This run uses the IHP SG13G2 PDK with a modified .lib file. The gates' delay, capacitance and power values were changed, so the results differ from those of the original IHP SG13G2. The other PDK files (.lef, .gds, wire RC) are unchanged.

### src/rtl/mem_arbiter.sv
// -----------------------------------------------------------------------------
// mem_arbiter
//   Shares the single DMEM port of the MEM stage between two requesters:
//     r0 = pipeline MEM stage (load/store)
//     r1 = secondary master (loader/DMA)
//   Round-robin arbitration. r1 may hold a locked burst, capped at MAX_BURST
//   consecutive grants whenever r0 is waiting. Read data returns RD_LAT
//   cycles after the grant and is steered by a {valid,owner} tag pipeline.
//
// Ports
//   clk, rst_n                 clock (rising edge), async active-low reset
//   r0_req/we/addr/wdata       r0 request; held until r0_gnt
//   r0_gnt, r0_stall           r0 accepted this cycle / r0 waiting
//   r0_rvalid, r0_rdata        r0 load data return
//   r1_req/we/addr/wdata/lock  r1 request, lock asks for a burst
//   r1_gnt, r1_rvalid, r1_rdata
//   mem_en/we/addr/wdata       DMEM command (zeroed when nothing granted)
//   mem_rdata                  DMEM read data, RD_LAT cycles after a read
// -----------------------------------------------------------------------------
module mem_arbiter #(
    parameter int AW        = 32,
    parameter int DW        = 32,
    parameter int MAX_BURST = 8,
    parameter int RD_LAT    = 1
) (
    input  logic          clk,
    input  logic          rst_n,
    input  logic          r0_req,
    input  logic          r0_we,
    input  logic [AW-1:0] r0_addr,
    input  logic [DW-1:0] r0_wdata,
    output logic          r0_gnt,
    output logic          r0_stall,
    output logic          r0_rvalid,
    output logic [DW-1:0] r0_rdata,
    input  logic          r1_req,
    input  logic          r1_we,
    input  logic          r1_lock,
    input  logic [AW-1:0] r1_addr,
    input  logic [DW-1:0] r1_wdata,
    output logic          r1_gnt,
    output logic          r1_rvalid,
    output logic [DW-1:0] r1_rdata,
    output logic          mem_en,
    output logic          mem_we,
    output logic [AW-1:0] mem_addr,
    output logic [DW-1:0] mem_wdata,
    input  logic [DW-1:0] mem_rdata
);

    localparam int            CW      = $clog2(MAX_BURST + 1);
    localparam logic [CW-1:0] MAX_CNT = CW'(MAX_BURST);

    typedef enum logic [1:0] {
        S_ARB   = 2'd0,
        S_BURST = 2'd1,
        S_YIELD = 2'd2
    } state_t;

    state_t          state_reg;
    logic            last_reg;        // 0 = r0 granted last, 1 = r1
    logic [CW-1:0]   burst_cnt_reg;
    logic [CW-1:0]   cnt_inc;

    logic            gnt0;
    logic            gnt1;
    logic            pick0;
    logic            pick1;
    logic            arb_mode;

    assign cnt_inc = burst_cnt_reg + CW'(1);

    // Plain round-robin pick: on a tie the port that was not served last wins.
    assign pick1 = r1_req & (~r0_req | ~last_reg);
    assign pick0 = r0_req & ~pick1;

    // Grant decode. S_BURST falls back to round-robin in the same cycle the
    // burst ends, so a waiting r0 is not delayed by the state change.
    always_comb begin
        gnt0     = 1'b0;
        gnt1     = 1'b0;
        arb_mode = 1'b0;
        case (state_reg)
            S_BURST: begin
                if (r1_req && r1_lock) begin
                    // A saturated burst gives way to a waiting r0: no grant
                    // this cycle, r0 is served from S_YIELD next cycle.
                    gnt1 = (burst_cnt_reg != MAX_CNT) || !r0_req;
                end else begin
                    arb_mode = 1'b1;
                end
            end
            S_YIELD: gnt0 = r0_req;
            default: arb_mode = 1'b1;
        endcase
        if (arb_mode) begin
            gnt0 = pick0;
            gnt1 = pick1;
        end
    end

    // Arbitration state
    always_ff @(posedge clk or negedge rst_n) begin
        if (!rst_n) begin
            state_reg     <= S_ARB;
            last_reg      <= 1'b1;
            burst_cnt_reg <= '0;
        end else begin
            if (gnt1) begin
                last_reg <= 1'b1;
            end else if (gnt0 || state_reg == S_YIELD) begin
                last_reg <= 1'b0;
            end

            if (arb_mode) begin
                if (gnt1 && r1_lock) begin
                    state_reg     <= S_BURST;
                    burst_cnt_reg <= CW'(1);
                end else begin
                    state_reg     <= S_ARB;
                    burst_cnt_reg <= '0;
                end
            end else begin
                case (state_reg)
                    S_BURST: begin
                        if (gnt1 && burst_cnt_reg != MAX_CNT) begin
                            burst_cnt_reg <= cnt_inc;
                        end
                        // Leave as soon as the cap is reached with r0 waiting,
                        // so r0 is served right after the last burst beat.
                        if (r0_req && (!gnt1 || cnt_inc == MAX_CNT)) begin
                            state_reg <= S_YIELD;
                        end
                    end
                    default: begin
                        state_reg     <= S_ARB;
                        burst_cnt_reg <= '0;
                    end
                endcase
            end
        end
    end

    // DMEM command mux
    always_comb begin
        mem_we    = 1'b0;
        mem_addr  = '0;
        mem_wdata = '0;
        if (gnt0) begin
            mem_we    = r0_we;
            mem_addr  = r0_addr;
            mem_wdata = r0_wdata;
        end else if (gnt1) begin
            mem_we    = r1_we;
            mem_addr  = r1_addr;
            mem_wdata = r1_wdata;
        end
    end

    assign mem_en   = gnt0 | gnt1;
    assign r0_gnt   = gnt0;
    assign r1_gnt   = gnt1;
    assign r0_stall = r0_req & ~gnt0;

    // Read-return tag pipeline, one stage per cycle of DMEM latency.
    logic [RD_LAT-1:0] tag_valid_reg;
    logic [RD_LAT-1:0] tag_owner_reg;
    logic [RD_LAT-1:0] tag_valid_next;
    logic [RD_LAT-1:0] tag_owner_next;

    generate
        for (genvar gi = 0; gi < RD_LAT; gi++) begin : g_tag
            if (gi == 0) begin : g_head
                assign tag_valid_next[gi] = mem_en & ~mem_we;
                assign tag_owner_next[gi] = gnt1;
            end else begin : g_body
                assign tag_valid_next[gi] = tag_valid_reg[gi-1];
                assign tag_owner_next[gi] = tag_owner_reg[gi-1];
            end
        end
    endgenerate

    always_ff @(posedge clk or negedge rst_n) begin
        if (!rst_n) begin
            tag_valid_reg <= '0;
            tag_owner_reg <= '0;
        end else begin
            tag_valid_reg <= tag_valid_next;
            tag_owner_reg <= tag_owner_next;
        end
    end

    assign r0_rvalid = tag_valid_reg[RD_LAT-1] & ~tag_owner_reg[RD_LAT-1];
    assign r1_rvalid = tag_valid_reg[RD_LAT-1] &  tag_owner_reg[RD_LAT-1];
    assign r0_rdata  = mem_rdata;
    assign r1_rdata  = mem_rdata;

endmodule

### config.mk
export PLATFORM = ihp-sg13g2
export DESIGN_NAME = mem_arbiter
export DESIGN_NICKNAME = d
export VERILOG_FILES = /design/src/rtl/mem_arbiter.sv
export SDC_FILE = /design/constraint.sdc
export NUM_CORES = 1
export LEC_CHECK = 0
export BUFFER_PORTS_ARGS = -buffer_cell sg13g2_buf_2
export CELL_PAD_IN_SITES_DETAIL_PLACEMENT = 0
export CELL_PAD_IN_SITES_GLOBAL_PLACEMENT = 2
export CORE_MARGIN = 18
export CORE_UTILIZATION = 14
export CTS_CLUSTER_DIAMETER = 50
export DETAILED_ROUTE_END_ITERATION = 12
export GPL_TIMING_DRIVEN = 0
export LIB_FILES = /design/modified/sg13g2_stdcell_typ_1p20V_25C.lib
export MAX_ROUTING_LAYER = Metal4
export PLACE_DENSITY = 0.95
export SLEW_MARGIN = 10
export SYNTH_ARGS = -nofsm -noshare
export SYNTH_HDL_FRONTEND = slang
export SYNTH_SLANG_ARGS = --single-unit
export TNS_END_PERCENT = 30
### constraint.sdc
create_clock -name clk -period 1.2 [get_ports clk]
set_input_delay 0.06 -clock clk [delete_from_list [all_inputs] [get_ports clk]]
set_output_delay 0.06 -clock clk [all_outputs]
set_load 0.01 [all_outputs]
### ihp-sg13g2_excerpts/config.mk
# From ihp-sg13g2/config.mk (excerpt)
# A value set with ?= is a default, which the design's own settings replace.
export DONT_USE_CELLS += \
sg13g2_lgcp_1 \
sg13g2_sighold \
sg13g2_slgcp_1 \
sg13g2_dfrbp_2
export IO_PLACER_V ?= Metal2
export IO_PLACER_H ?= Metal3
export CORE_MARGIN ?= 17.5
export PLACE_DENSITY ?= 0.65
export MIN_ROUTING_LAYER    ?= Metal2
export MAX_ROUTING_LAYER    ?= Metal5
### ihp-sg13g2_excerpts/tech.lef
# From ihp-sg13g2/lef/sg13g2_tech.lef (excerpt)
LAYER Metal1
  TYPE ROUTING ;
  DIRECTION HORIZONTAL ;
  PITCH 0.42 ;
  WIDTH 0.16 ;
END Metal1
LAYER Metal2
  TYPE ROUTING ;
  DIRECTION VERTICAL ;
  PITCH 0.48 ;
  WIDTH 0.20 ;
END Metal2
LAYER Metal3
  TYPE ROUTING ;
  DIRECTION HORIZONTAL ;
  PITCH 0.42 ;
  WIDTH 0.20 ;
END Metal3
LAYER Metal4
  TYPE ROUTING ;
  DIRECTION VERTICAL ;
  PITCH 0.48 ;
  WIDTH 0.20 ;
END Metal4
LAYER Metal5
  TYPE ROUTING ;
  DIRECTION HORIZONTAL ;
  PITCH 0.42 ;
  WIDTH 0.20 ;
END Metal5
# From ihp-sg13g2/lef/sg13g2_stdcell.lef (excerpt)
SITE CoreSite
  CLASS CORE ;
  SIZE 0.48 BY 3.78 ;
END CoreSite
### ihp-sg13g2_excerpts/setRC.tcl
# From ihp-sg13g2/setRC.tcl (excerpt)
# Resistance in kohm and capacitance in pF, per um of wire. Final timing uses extracted values instead.
set_layer_rc -layer Metal2 -resistance 2.53519E-03 -capacitance 1.69121E-04
set_layer_rc -layer Metal3 -resistance 1.54329E-03 -capacitance 1.82832E-04
set_layer_rc -layer Metal4 -resistance 6.31424E-04 -capacitance 1.66454E-04
set_layer_rc -layer Metal5 -resistance 6.84051E-04 -capacitance 8.57431E-05
set_wire_rc -signal -resistance 2.07259E-03 -capacitance 1.73072E-04
set_wire_rc -clock -resistance 2.48603E-03 -capacitance 1.44812E-04
### ihp-sg13g2_excerpts/modified/cells.lib
/* modified .lib: these are not the original PDK's values */
/* Excerpt of the modified library that the flow read. It holds, for a selection of cell families,
   the type with the most total area after synthesis. Some cells of the worst setup path after
   synthesis are included. Delay tables are given for some arcs of that path, cut to the rows and
   columns near its slews and loads. Where several tables fit an arc's edges, the slowest sets its
   delay; tables that set no delay on this path are left out. The other tables are samples, cut to
   their first index points. Everything else is left out. */
/* /design/modified/sg13g2_stdcell_typ_1p20V_25C.lib (modified) */
library (sg13g2_stdcell_typ_1p20V_25C) {
  delay_model : table_lookup;
  capacitive_load_unit (1,pf);
  leakage_power_unit : "1pW";
  time_unit : "1ns";
  voltage_unit : "1V";
  input_threshold_pct_fall : 50;
  input_threshold_pct_rise : 50;
  nom_voltage : 1.2;
  output_threshold_pct_fall : 50;
  output_threshold_pct_rise : 50;
  slew_lower_threshold_pct_fall : 20;
  slew_lower_threshold_pct_rise : 20;
  slew_upper_threshold_pct_fall : 80;
  slew_upper_threshold_pct_rise : 80;
  power_lut_template (POWER_7x7ds1) {
    variable_1 : input_transition_time;
    variable_2 : total_output_net_capacitance;
  }
  lu_table_template (TIMING_DELAY_7x7ds1) {
    variable_1 : input_net_transition;
    variable_2 : total_output_net_capacitance;
  }
  cell (sg13g2_a21oi_1) {
    area : 9.072;
    cell_leakage_power : 49.2251;
    pin (Y) {
      direction : "output";
      function : "!((A1*A2)+B1)";
      max_capacitance : 0.3;
    }
    pin (A1) {
      direction : "input";
      capacitance : 0.00226044;
      rise_capacitance : 0.00223944;
      fall_capacitance : 0.00228144;
    }
    pin (A2) {
      direction : "input";
      capacitance : 0.00228712;
      rise_capacitance : 0.00232187;
      fall_capacitance : 0.00225237;
    }
    pin (B1) {
      direction : "input";
      capacitance : 0.00215872;
      rise_capacitance : 0.0022116;
      fall_capacitance : 0.00210584;
    }
  }
  cell (sg13g2_a221oi_1) {
    area : 14.5152;
    pin (Y) {
      direction : "output";
      function : "!((A1*A2)+(B1*B2)+C1)";
      max_capacitance : 0.3;
      timing () {
        related_pin : "A1";
        timing_sense : negative_unate;
        timing_type : combinational;
        when : "(A2 * B1 * !B2 * !C1)";
        cell_rise (TIMING_DELAY_7x7ds1) {
          index_1 ("0.0186, 0.0966");
          index_2 ("0.001, 0.0234");
          values ( \
            "0.0832962, 0.239733", \
            "0.105407, 0.263484" \
          );
        }
      }
      timing () {
        related_pin : "C1";
        timing_sense : negative_unate;
        timing_type : combinational;
        when : "(!A1 * !A2 * B1 * !B2)";
        cell_fall (TIMING_DELAY_7x7ds1) {
          index_1 ("0.0186, 0.0966");
          index_2 ("0.001, 0.0234, 0.039");
          values ( \
            "0.0196296, 0.0597941, 0.0868343", \
            "0.039192, 0.0961288, 0.125335" \
          );
        }
      }
    }
    pin (A1) {
      direction : "input";
      capacitance : 0.00222491;
      rise_capacitance : 0.00220594;
      fall_capacitance : 0.00224389;
    }
    pin (A2) {
      direction : "input";
      capacitance : 0.00225185;
      rise_capacitance : 0.00228807;
      fall_capacitance : 0.00221564;
    }
    pin (B1) {
      direction : "input";
      capacitance : 0.0021934;
      rise_capacitance : 0.00218716;
      fall_capacitance : 0.00219964;
    }
    pin (B2) {
      direction : "input";
      capacitance : 0.00226544;
      rise_capacitance : 0.00231394;
      fall_capacitance : 0.00221696;
    }
    pin (C1) {
      direction : "input";
      capacitance : 0.00214193;
      rise_capacitance : 0.00220003;
      fall_capacitance : 0.00208382;
    }
  }
  cell (sg13g2_and2_1) {
    area : 9.072;
    cell_leakage_power : 61.9245;
    pin (X) {
      direction : "output";
      function : "(A*B)";
      max_capacitance : 0.3;
      timing () {
        related_pin : "A";
        timing_sense : positive_unate;
        timing_type : combinational;
        cell_rise (TIMING_DELAY_7x7ds1) {
          index_1 ("0.0186, 0.0966, 0.174");
          index_2 ("0.001, 0.0234, 0.039");
          values ( \
            "0.0490601, 0.0999607, 0.132301", \
            "0.0728805, 0.124501, 0.156785", \
            "0.0885121, 0.140744, 0.173196" \
          );
        }
      }
    }
    pin (A) {
      direction : "input";
      capacitance : 0.00205947;
      rise_capacitance : 0.00206094;
      fall_capacitance : 0.002058;
    }
    pin (B) {
      direction : "input";
      capacitance : 0.00205426;
      rise_capacitance : 0.0020975;
      fall_capacitance : 0.00201102;
    }
  }
  cell (sg13g2_buf_1) {
    area : 7.2576;
    cell_leakage_power : 52.9522;
    pin (X) {
      direction : "output";
      function : "A";
      max_capacitance : 0.3;
      internal_power () {
        related_pin : "A";
        rise_power (POWER_7x7ds1) {
          index_1 ("0.0186, 0.0966, 0.174");
          index_2 ("0.001, 0.0234");
          values ( \
            "0.00674302, 0.00722682", \
            "0.0064228, 0.00681935", \
            "0.00646763, 0.00675853" \
          );
        }
      }
    }
    pin (A) {
      direction : "input";
      capacitance : 0.00192388;
      rise_capacitance : 0.00194882;
      fall_capacitance : 0.00189894;
    }
  }
  cell (sg13g2_buf_2) {
    area : 9.072;
    pin (X) {
      direction : "output";
      function : "A";
      max_capacitance : 0.6;
      timing () {
        related_pin : "A";
        timing_sense : positive_unate;
        timing_type : combinational;
        cell_rise (TIMING_DELAY_7x7ds1) {
          index_1 ("0.0186, 0.0966");
          index_2 ("0.001, 0.0468");
          values ( \
            "0.0532649, 0.119892", \
            "0.088833, 0.156487" \
          );
        }
      }
    }
    pin (A) {
      direction : "input";
      capacitance : 0.00222637;
      rise_capacitance : 0.00226355;
      fall_capacitance : 0.00218919;
    }
  }
  cell (sg13g2_dfrbpq_1) {
    area : 48.9888;
    cell_leakage_power : 275.679;
    pin (Q) {
      direction : "output";
      function : "IQ";
      max_capacitance : 0.3;
      timing () {
        related_pin : "CLK";
        timing_sense : non_unate;
        timing_type : rising_edge;
        cell_fall (TIMING_DELAY_7x7ds1) {
          index_1 ("0.0186, 0.0966");
          index_2 ("0.001, 0.0234");
          values ( \
            "0.155828, 0.211209", \
            "0.193813, 0.249322" \
          );
        }
      }
    }
    pin (CLK) {
      direction : "input";
      capacitance : 0.00210496;
      rise_capacitance : 0.00225671;
      fall_capacitance : 0.00192791;
    }
    pin (D) {
      direction : "input";
      capacitance : 0.00107891;
      rise_capacitance : 0.00107124;
      fall_capacitance : 0.00108659;
    }
    pin (RESET_B) {
      direction : "input";
      capacitance : 0.00386586;
      rise_capacitance : 0.00387341;
      fall_capacitance : 0.00385957;
    }
    ff (IQ,IQN) {
      clear : "RESET_B'";
      clocked_on : "CLK";
      next_state : "D";
    }
  }
  cell (sg13g2_inv_1) {
    area : 5.4432;
    cell_leakage_power : 26.4613;
    pin (Y) {
      direction : "output";
      function : "!(A)";
      max_capacitance : 0.3;
      timing () {
        related_pin : "A";
        timing_sense : negative_unate;
        timing_type : combinational;
        cell_rise (TIMING_DELAY_7x7ds1) {
          index_1 ("0.0186, 0.0966");
          index_2 ("0.001, 0.0234");
          values ( \
            "0.0197421, 0.081501", \
            "0.0382401, 0.122284" \
          );
        }
      }
    }
    pin (A) {
      direction : "input";
      capacitance : 0.0030395;
      rise_capacitance : 0.00309435;
      fall_capacitance : 0.00298465;
    }
  }
  cell (sg13g2_nand2_1) {
    area : 7.2576;
    cell_leakage_power : 41.4353;
    pin (Y) {
      direction : "output";
      function : "!(A*B)";
      max_capacitance : 0.3;
      timing () {
        related_pin : "A";
        timing_sense : negative_unate;
        timing_type : combinational;
        cell_rise (TIMING_DELAY_7x7ds1) {
          index_1 ("0.0186, 0.0966, 0.174");
          index_2 ("0.001, 0.0234");
          values ( \
            "0.0161298, 0.0616708", \
            "0.031031, 0.0919542", \
            "0.0384673, 0.115949" \
          );
        }
      }
      internal_power () {
        related_pin : "B";
        rise_power (POWER_7x7ds1) {
          index_1 ("0.0186, 0.0966, 0.174");
          index_2 ("0.001, 0.0234");
          values ( \
            "0.00186061, 0.00200133", \
            "0.0017151, 0.00187149", \
            "0.00182606, 0.00181267" \
          );
        }
      }
    }
    pin (A) {
      direction : "input";
      capacitance : 0.0023376;
      rise_capacitance : 0.00237139;
      fall_capacitance : 0.00230382;
    }
    pin (B) {
      direction : "input";
      capacitance : 0.00241228;
      rise_capacitance : 0.00250778;
      fall_capacitance : 0.00231676;
    }
  }
  cell (sg13g2_nor2_1) {
    area : 7.2576;
    cell_leakage_power : 34.8279;
    pin (Y) {
      direction : "output";
      function : "!(A+B)";
      max_capacitance : 0.3;
    }
    pin (A) {
      direction : "input";
      capacitance : 0.00291905;
      rise_capacitance : 0.00289169;
      fall_capacitance : 0.00294641;
    }
    pin (B) {
      direction : "input";
      capacitance : 0.0028023;
      rise_capacitance : 0.00287306;
      fall_capacitance : 0.00273153;
    }
  }
  cell (sg13g2_nor2b_2) {
    area : 12.7008;
    pin (Y) {
      direction : "output";
      function : "!(A+!B_N)";
      max_capacitance : 0.6;
      timing () {
        related_pin : "B_N";
        timing_sense : positive_unate;
        timing_type : combinational;
        cell_fall (TIMING_DELAY_7x7ds1) {
          index_1 ("0.0186, 0.0966");
          index_2 ("0.001, 0.0468");
          values ( \
            "0.0749531, 0.138861", \
            "0.114319, 0.17935" \
          );
        }
      }
    }
    pin (A) {
      direction : "input";
      capacitance : 0.00544478;
      rise_capacitance : 0.00559486;
      fall_capacitance : 0.00529472;
    }
    pin (B_N) {
      direction : "input";
      capacitance : 0.00257325;
      rise_capacitance : 0.00261602;
      fall_capacitance : 0.00253048;
    }
  }
  cell (sg13g2_nor4_2) {
    area : 21.7728;
    pin (Y) {
      direction : "output";
      function : "!(A+B+C+D)";
      max_capacitance : 0.6;
      timing () {
        related_pin : "A";
        timing_sense : negative_unate;
        timing_type : combinational;
        cell_rise (TIMING_DELAY_7x7ds1) {
          index_1 ("0.0186, 0.0966");
          index_2 ("0.001, 0.0468");
          values ( \
            "0.118988, 0.413142", \
            "0.146226, 0.440968" \
          );
        }
      }
    }
    pin (A) {
      direction : "input";
      capacitance : 0.00552852;
      rise_capacitance : 0.00546466;
      fall_capacitance : 0.00559238;
    }
    pin (B) {
      direction : "input";
      capacitance : 0.00548847;
      rise_capacitance : 0.00547182;
      fall_capacitance : 0.00550512;
    }
    pin (C) {
      direction : "input";
      capacitance : 0.00544518;
      rise_capacitance : 0.00547214;
      fall_capacitance : 0.00541821;
    }
    pin (D) {
      direction : "input";
      capacitance : 0.00531261;
      rise_capacitance : 0.00548993;
      fall_capacitance : 0.00513529;
    }
  }
  cell (sg13g2_o21ai_1) {
    area : 9.072;
    cell_leakage_power : 59.5208;
    pin (Y) {
      direction : "output";
      function : "!((A1+A2)*B1)";
      max_capacitance : 0.3;
      timing () {
        related_pin : "A1";
        timing_sense : negative_unate;
        timing_type : combinational;
        cell_rise (TIMING_DELAY_7x7ds1) {
          index_1 ("0.0186, 0.0966");
          index_2 ("0.001, 0.0234, 0.039");
          values ( \
            "0.0474575, 0.158775, 0.234999", \
            "0.0676973, 0.181783, 0.258207" \
          );
        }
      }
      internal_power () {
        related_pin : "B1";
        rise_power (POWER_7x7ds1) {
          index_1 ("0.0186, 0.0966");
          index_2 ("0.001, 0.0234, 0.039");
          values ( \
            "0.00189875, 0.00247455, 0.002466", \
            "0.0017268, 0.00220992, 0.00225361" \
          );
        }
      }
    }
    pin (A1) {
      direction : "input";
      capacitance : 0.00330412;
      rise_capacitance : 0.0033949;
      fall_capacitance : 0.00321334;
    }
    pin (A2) {
      direction : "input";
      capacitance : 0.00327379;
      rise_capacitance : 0.00345699;
      fall_capacitance : 0.00309059;
    }
    pin (B1) {
      direction : "input";
      capacitance : 0.00314544;
      rise_capacitance : 0.00323363;
      fall_capacitance : 0.00305725;
    }
  }
  cell (sg13g2_or4_1) {
    area : 14.5152;
    cell_leakage_power : 54.608;
    pin (X) {
      direction : "output";
      function : "(A+B+C+D)";
      max_capacitance : 0.3;
      timing () {
        related_pin : "A";
        timing_sense : positive_unate;
        timing_type : combinational;
        cell_rise (TIMING_DELAY_7x7ds1) {
          index_1 ("0.0186, 0.0966, 0.174");
          index_2 ("0.001, 0.0234, 0.039");
          values ( \
            "0.05404, 0.109753, 0.145101", \
            "0.088504, 0.144094, 0.179454", \
            "0.112319, 0.168898, 0.204129" \
          );
        }
      }
    }
    pin (A) {
      direction : "input";
      capacitance : 0.00266549;
      rise_capacitance : 0.00267905;
      fall_capacitance : 0.00265192;
    }
    pin (B) {
      direction : "input";
      capacitance : 0.00257206;
      rise_capacitance : 0.00260822;
      fall_capacitance : 0.00253592;
    }
    pin (C) {
      direction : "input";
      capacitance : 0.00253832;
      rise_capacitance : 0.00259083;
      fall_capacitance : 0.00248582;
    }
    pin (D) {
      direction : "input";
      capacitance : 0.00245376;
      rise_capacitance : 0.00256117;
      fall_capacitance : 0.00234635;
    }
  }
  cell (sg13g2_xnor2_1) {
    area : 14.5152;
    cell_leakage_power : 93.4882;
    pin (Y) {
      direction : "output";
      function : "!(A^B)";
      max_capacitance : 0.3;
      timing () {
        related_pin : "A";
        timing_sense : non_unate;
        timing_type : combinational;
        cell_rise (TIMING_DELAY_7x7ds1) {
          index_1 ("0.0186, 0.0966, 0.174");
          index_2 ("0.001, 0.0234");
          values ( \
            "0.0348135, 0.119306", \
            "0.0524402, 0.139893", \
            "0.0633902, 0.157675" \
          );
        }
      }
    }
    pin (A) {
      direction : "input";
      capacitance : 0.00483474;
      rise_capacitance : 0.00486328;
      fall_capacitance : 0.0048062;
    }
    pin (B) {
      direction : "input";
      capacitance : 0.00437595;
      rise_capacitance : 0.00439426;
      fall_capacitance : 0.00435763;
    }
  }
}
The following results are with the modified .lib, not the original.
Yosys cells after proc, flatten, opt, wreduce, memory -nomap -nowiden --
Index checks and enable logic that the tools add are counted.
Cells by class: add/subtract/negate cells 1, equality and inequality tests 6, multiplexer cells 23, bitwise operators 14, reduce and logical (&&, ||, !) cells 10
Operator list (number):
- 32-bit two-way mux | 4
- 1-bit two-way mux | 12
- 4-bit two-way mux | 3
- 1-bit AND | 6
- 2-bit two-way mux | 3
- 3-bit != test (second input constant) | 2
- 1-bit NOT | 6
- 4-bit by 1-bit adder with 4-bit output (second input constant) | 1
- 4-bit equality test (second input constant) | 1
- 1-bit logical AND | 4
- 4-bit != test (second input constant) | 1
- 1-bit logical OR | 3
- 2-bit by 1-bit equality test with 1-bit output (second input constant) | 1
- 2-bit equality test (second input constant) | 1
- 1-bit logical NOT | 2
- 1-bit bitwise OR | 2
- 1-bit one-hot mux with 2 select lines | 1
- 2-bit nonzero test | 1
Storage, ports and cells: flip-flop bits (word level) 9, bits of input ports 167, output and inout bits 135, word-level logic and storage cells 59

Longest topological paths before layout --
depth in word-level cells 11, gate-level depth with buffers 7, mapped depth without buffers 5

Least setup slack after synthesis --
No wires, ideal clock.
kind register to register, from register state_reg[0], to register tag_valid_reg, library setup time 136 ps, arrival time 640 ps, data required time 1064 ps, setup slack 424 ps, stages on the path, launching flop included 6, path buffers 1, period minus slack after synthesis 776 ps, cells stage by stage dfrbpq_1 nor2b_2 a221oi_1 buf_2 a221oi_1 nor4_2
Between the ends: longest elaborated chain between the ends 7, elaborated cells on any way between the ends 12, those cells by class eq/ne: 2; mux: 7; bitwise: 3
Ends and longest elaborated chain:
- from (decl) | RTL line 60 | state_t state_reg;
- from (signal assigned) | RTL line 105 | state_reg <= S_ARB;
- from (signal assigned) | RTL line 117 | state_reg <= S_BURST;
- from (signal assigned) | RTL line 120 | state_reg <= S_ARB;
- 2-bit equality test / 2-bit by 1-bit equality test with 1-bit output (equally long branches) | RTL line 83 | case (state_reg)
- 1-bit one-hot mux with 2 select lines / 1-bit two-way mux (equally long branches) | RTL line 83
- 1-bit two-way mux | RTL line 96 | if (arb_mode) begin
- 1-bit two-way mux | RTL line 153 | end else if (gnt1) begin
- 1-bit two-way mux | RTL line 149 | if (gnt0) begin
- 1-bit NOT | RTL line 174 | assign tag_valid_next[gi] = mem_en & ~mem_we;
- 1-bit AND (*) | RTL line 174
- via tag_valid_next | RTL line 168 | logic [RD_LAT-1:0] tag_valid_next;
- to (signal assigned) | RTL line 188 | tag_valid_reg <= tag_valid_next;
- to (decl) | RTL line 166 | logic [RD_LAT-1:0] tag_valid_reg;
The timed path passes the listed nets; every way through them passes the cells marked *. A chain may end at the register's enable or synchronous reset.

Worst setup path in the final report --
from register burst_cnt_reg[1], to output mem_addr[18]
Between the ends: longest elaborated chain between the ends 7
Ends and longest elaborated chain:
- from (decl) | RTL line 62 | logic [CW-1:0] burst_cnt_reg;
- from (signal assigned) | RTL line 127 | burst_cnt_reg <= cnt_inc;
- 4-bit != test | RTL line 88 | gnt1 = (burst_cnt_reg != MAX_CNT) || !r0_req;
- 1-bit logical OR | RTL line 88
- 1-bit two-way mux | RTL line 85 | if (r1_req && r1_lock) begin
- 1-bit two-way mux | RTL line 83
- 1-bit two-way mux | RTL line 96
- 32-bit two-way mux | RTL line 153
- 32-bit two-way mux | RTL line 149
- to (decl) | RTL line 46 | output logic [AW-1:0] mem_addr,
No other way between the ends.

The excerpt's cells in the synthesized netlist --
Cells by type:
- o21ai_1 | number 68, total area 616.9 µm²
- nand2_1 | number 73, total area 529.8 µm²
- buf_1 | number 64, total area 464.5 µm²
- dfrbpq_1 | number 9, total area 440.9 µm²
- inv_1 | number 66, total area 359.3 µm²
- and2_1 | number 6, total area 54.4 µm²
- a21oi_1 | number 5, total area 45.4 µm²
- a221oi_1 | number 3, total area 43.5 µm²
- buf_2 | number 3, total area 27.2 µm²
- nor2_1 | number 3, total area 21.8 µm²
- nor4_2 | number 1, total area 21.8 µm²
- or4_1 | number 1, total area 14.5 µm²
- xnor2_1 | number 1, total area 14.5 µm²
- nor2b_2 | number 1, total area 12.7 µm²
- other types (16) | number 33, total area 520.7 µm²
- all cells | number 337, total area 3187.9 µm²

Slew, load and delay along the worst setup path after synthesis --
No wires, ideal clock.
Start of the path: kind register to register, launch clock arrival 0.0000 ns
Arcs:
- dfrbpq_1 | timing arc CLK->Q, transitions rise->fall, input transition 0.0000 ns, load capacitance 0.0090 pF, cell delay 0.1664 ns, output arrival 0.1664 ns
- nor2b_2 | timing arc B_N->Y, transitions fall->fall, input transition 0.0377 ns, load capacitance 0.0101 pF, cell delay 0.0973 ns, output arrival 0.2638 ns
- a221oi_1 | timing arc A1->Y, transitions fall->rise, input transition 0.0362 ns, load capacitance 0.0023 pF, cell delay 0.0971 ns, output arrival 0.3609 ns
- buf_2 | timing arc A->X, transitions rise->rise, input transition 0.0777 ns, load capacitance 0.0140 pF, cell delay 0.0993 ns, output arrival 0.4602 ns
- a221oi_1 | timing arc C1->Y, transitions rise->fall, input transition 0.0402 ns, load capacitance 0.0086 pF, cell delay 0.0402 ns, output arrival 0.5004 ns
- nor4_2 | timing arc A->Y, transitions fall->rise, input transition 0.0766 ns, load capacitance 0.0011 pF, cell delay 0.1397 ns, output arrival 0.6401 ns
End of the path: arrival time 0.6401 ns, data required time 1.0638 ns, setup slack 0.4237 ns

The following results are with the modified .lib, not the original.
==> results by group <==
Critical path
  – Worst R2R End: tag_valid_reg
  – Worst-path maximum fanout: 8
  – Most frequent CP cell: buf_8
  – Slowest CP cell: dfrbpq_2
  – WS Path Type: reg2out
  – Worst EP arrival: approximately 1.1 ns
  – Reg2reg start: state_reg[0]
  – CP Data Required Time: 1.14 ns
  – Crit. Startpoint: burst_cnt_reg[1]
  – CP Capture Type: output port
  – Crit path cell chain: nand2b_2, or4_1, a21oi_2, buf_8, buf_16, buf_8, buf_4, o21ai_1, buf_2
  – Worst reg2reg path depth: 6
  – Max incr delay on CP: 0.19 ns
  – Crit path capture: mem_addr[18]
  – Worst Setup Start Kind: flop
  – Worst R2R Setup Slack: about 0.23 ns

STA
  – Fin. Hold Viols: 0
  – Final Skew: 0.00116 ns
  – Fin Hold WS: 0.107 ns
  – Worst slew pin tran: approximately 0.27 ns
  – Peak Freq: 888 MHz
  – Final setup fails: 0
  – Fin crit period: roughly 1.1 ns
  – Setup TNS Final: 0 ns
  – Period Utilization, post-route: 0.939
  – Normalized max-slew margin: 0.893
  – Fin. max-slew vios: 0
  – Max-fanout violation count: 0

Synthesis
  – Top-count cell post-synth: nand2_1
  – Simple-gate share of the synthesized area: 0.265
  – Leading area contributor after synthesis: o21ai_1
  – Compound-cell area share of the yosys netlist: 0.230
  – Synth Cell Area: 3190 um^2
  – Net Count, Synth: between 500 and 600
  – Largest family of logic cells by synthesized area: buffers and inverters
  – Area share of the largest cell type after synthesis: 0.194
  – Ys Warns: 1
  – Synth cell count leaders: nand2_1 (73), o21ai_1 (68), inv_1 (66)
  – Area contributors post-synth: o21ai_1 (19%), nand2_1 (17%), buf_1 (15%)
  – Mapped Cells: about 340
  – Xor-xnor portion of the synthesized cell area: 0.00911
  – Syn avg cell area: 9.46 um^2
  – Yosys cell types: 30
  – Mux share of post-synthesis cell area: 0
  – Register area share after synthesis: 0.138
  – Number of synthesized register bits: 9
  – Main synth FF type: dfrbpq_1

Final layout
  – Nets: 806
  – Fin cells: 638
  – Final Instance Area: 6160 um^2
  – Fraction of layout cells with a size suffix above 1: 0.492
  – # diodes: 0
  – Flip-flop count of the largest register after layout: 4
  – Synth-to-layout area growth: 93.3%

Clock network
  – Clk sinks: 9
  – Htree depth: 1
  – Worst skew pair latency: 0.11 ns
  – Bufs on Longest Clock Path: 2
  – # hold bufs at CTS: 0
  – CTS root buf: buf_8
  – TritonCTS buffer count: 3
  – CTS tree: done
  – Worst-path clk slew: 0.02 ns

Floorplanning
  – Die footprint: 34,900 um^2
  – Initial Utilization: 0.144
  – DIE HEIGHT: 187 um
  – I/O pin count: 302
  – Rows: 39
  – Chip width: 187 um
  – Area of the core: around 22,000 um^2
  – Tap Cells: 0

Drt
  – Vias: 2,844
  – Final wirelength: 16.4 mm
  – DR iter-0 viols: 96
  – DR WL/cell: 25.7 um
  – DRT Pass-1 Iters: 4
  – Vias per cell: about 4.5
  – Residual DRC count: 0
  – Post-route ant nets: 0

Run
  – Max_cap viols: 0

Power and ir drop
  – Lkg Pwr: 543 nW
  – Maximum VDD drop: 2.84 mV
  – Cell Pwr Density: 313 nW/um^2
  – Power consumption: 1.93 mW

Global routing
  – GRT Overall Usage: 0.0763
  – First-pass GRT wire length: 21.7 mm
  – Vias in the first global route: 2,902
  – Total grt overflow: 0
  – Initial antenna violation count: 0
  – Largest net degree at the start of global routing: 9

Placed design
  – HPWL after DPL: 14.7 mm
  – PortBufs: between 200 and 300
  – GP Congestion: 0.750
  – Placed Instances: about 620
  – Post-DP Area: 5740 um^2

Worst hold path
  – Type of the most critical hold path: in2async

Outcome
  – Status: finished, final reports clean
[area by class of cell]
type	instances	area, um^2
clock buffer	4	79.8
sequential	9	448
buffer	79	775
fill	1617	16000
multi-input combinational	182	1620
timing repair buffer	297	2880
inverter	67	367
[layer usage]
metal | share of wire | up-vias | wire [um] | track usage
Metal5 | 0 | - | 0 | -
Metal4 | 0.011 | 0 | 181 | 0
Metal3 | 0.43 | 34 | 7030 | 0.0878
Metal2 | 0.56 | 1227 | 9200 | 0.138
Metal1 | - | 1583 | - | -
[how the worst min path moves through the flow]
stage	startpoint	to	slack [ns]	cells past startpoint
2_1_floorplan	r0_req	state_reg[0]	0.13	1
3_3_place_gp	r0_req	state_reg[1]	0.23	2
3_5_place_dp	rst_n	tag_valid_reg	0.23	1
4_1_cts	r0_req	state_reg[0]	0.10	2
5_1_grt	rst_n	tag_valid_reg	0.11	1
6_report	rst_n	tag_valid_reg	0.11	1
[critical path: cells and delay by family, from the launching register on]
family	cells	cell delay (ns)
DFF	1	0.19
and+or+nand+nor	2	0.23
buffers and inverters	5	0.40
AOI/OAI and AO/OA	2	0.12
[logic make-up (layout without fill, tap and decap cells)]
family / after synthesis / after routing
simple gates: 102 / 102
flops: 9 / 9
compound gates: 78 / 78
buf+inv: 146 / 447
xor+xnor: 2 / 2
[per-stage QoR]
stage	worst slack [ns]	utilization
2_1_floorplan	0.424	-
3_3_place_gp	0.237	0.254
3_5_place_dp	-0.274	0.259
4_1_cts	0.000771	0.270
5_1_grt	-0.00915	0.278
6_report	0.0737	0.278
[power breakdown]
group / switching (mW) / internal [mW]
registers: 0.00711 / 0.513
logic: 0.443 / 0.663
clock network: 0.0668 / 0.235
[cell usage in the layout (no fill, tap or decap)]
cell and instances:
buf_2 275, buf_1 78, nand2_1 73, o21ai_1 68, inv_1 66, buf_8 24
and2_1 6, a21oi_1 5, dfrbpq_1 5, and3_1 4, dfrbpq_2 4, nand2b_2 3
a221oi_1 3, nor2_1 3, nand2b_1 2, buf_16 2, nor2_2 1, or4_1 1
nand3b_1 1, and4_1 1, a21oi_2 1, inv_2 1, nor2b_2 1, a21o_1 1
nor4_2 1, nor2b_1 1, nand4_1 1, nor4_1 1, nand3_1 1, or2_1 1
xor2_1 1, xnor2_1 1, buf_4 1
[timing repair]
| action | CTS | global route |
|---|---|---|
| hold endpoints to repair | 0 | 0 |
| setup buffers | 7 | 6 |
| cloned | 0 | 0 |
| endpoints found under the setup margin | 64 | 53 |
| pin swaps | 2 | 6 |
| resized for setup | 29 | 16 |
Note: power is estimated with default switching activity, not from simulation.
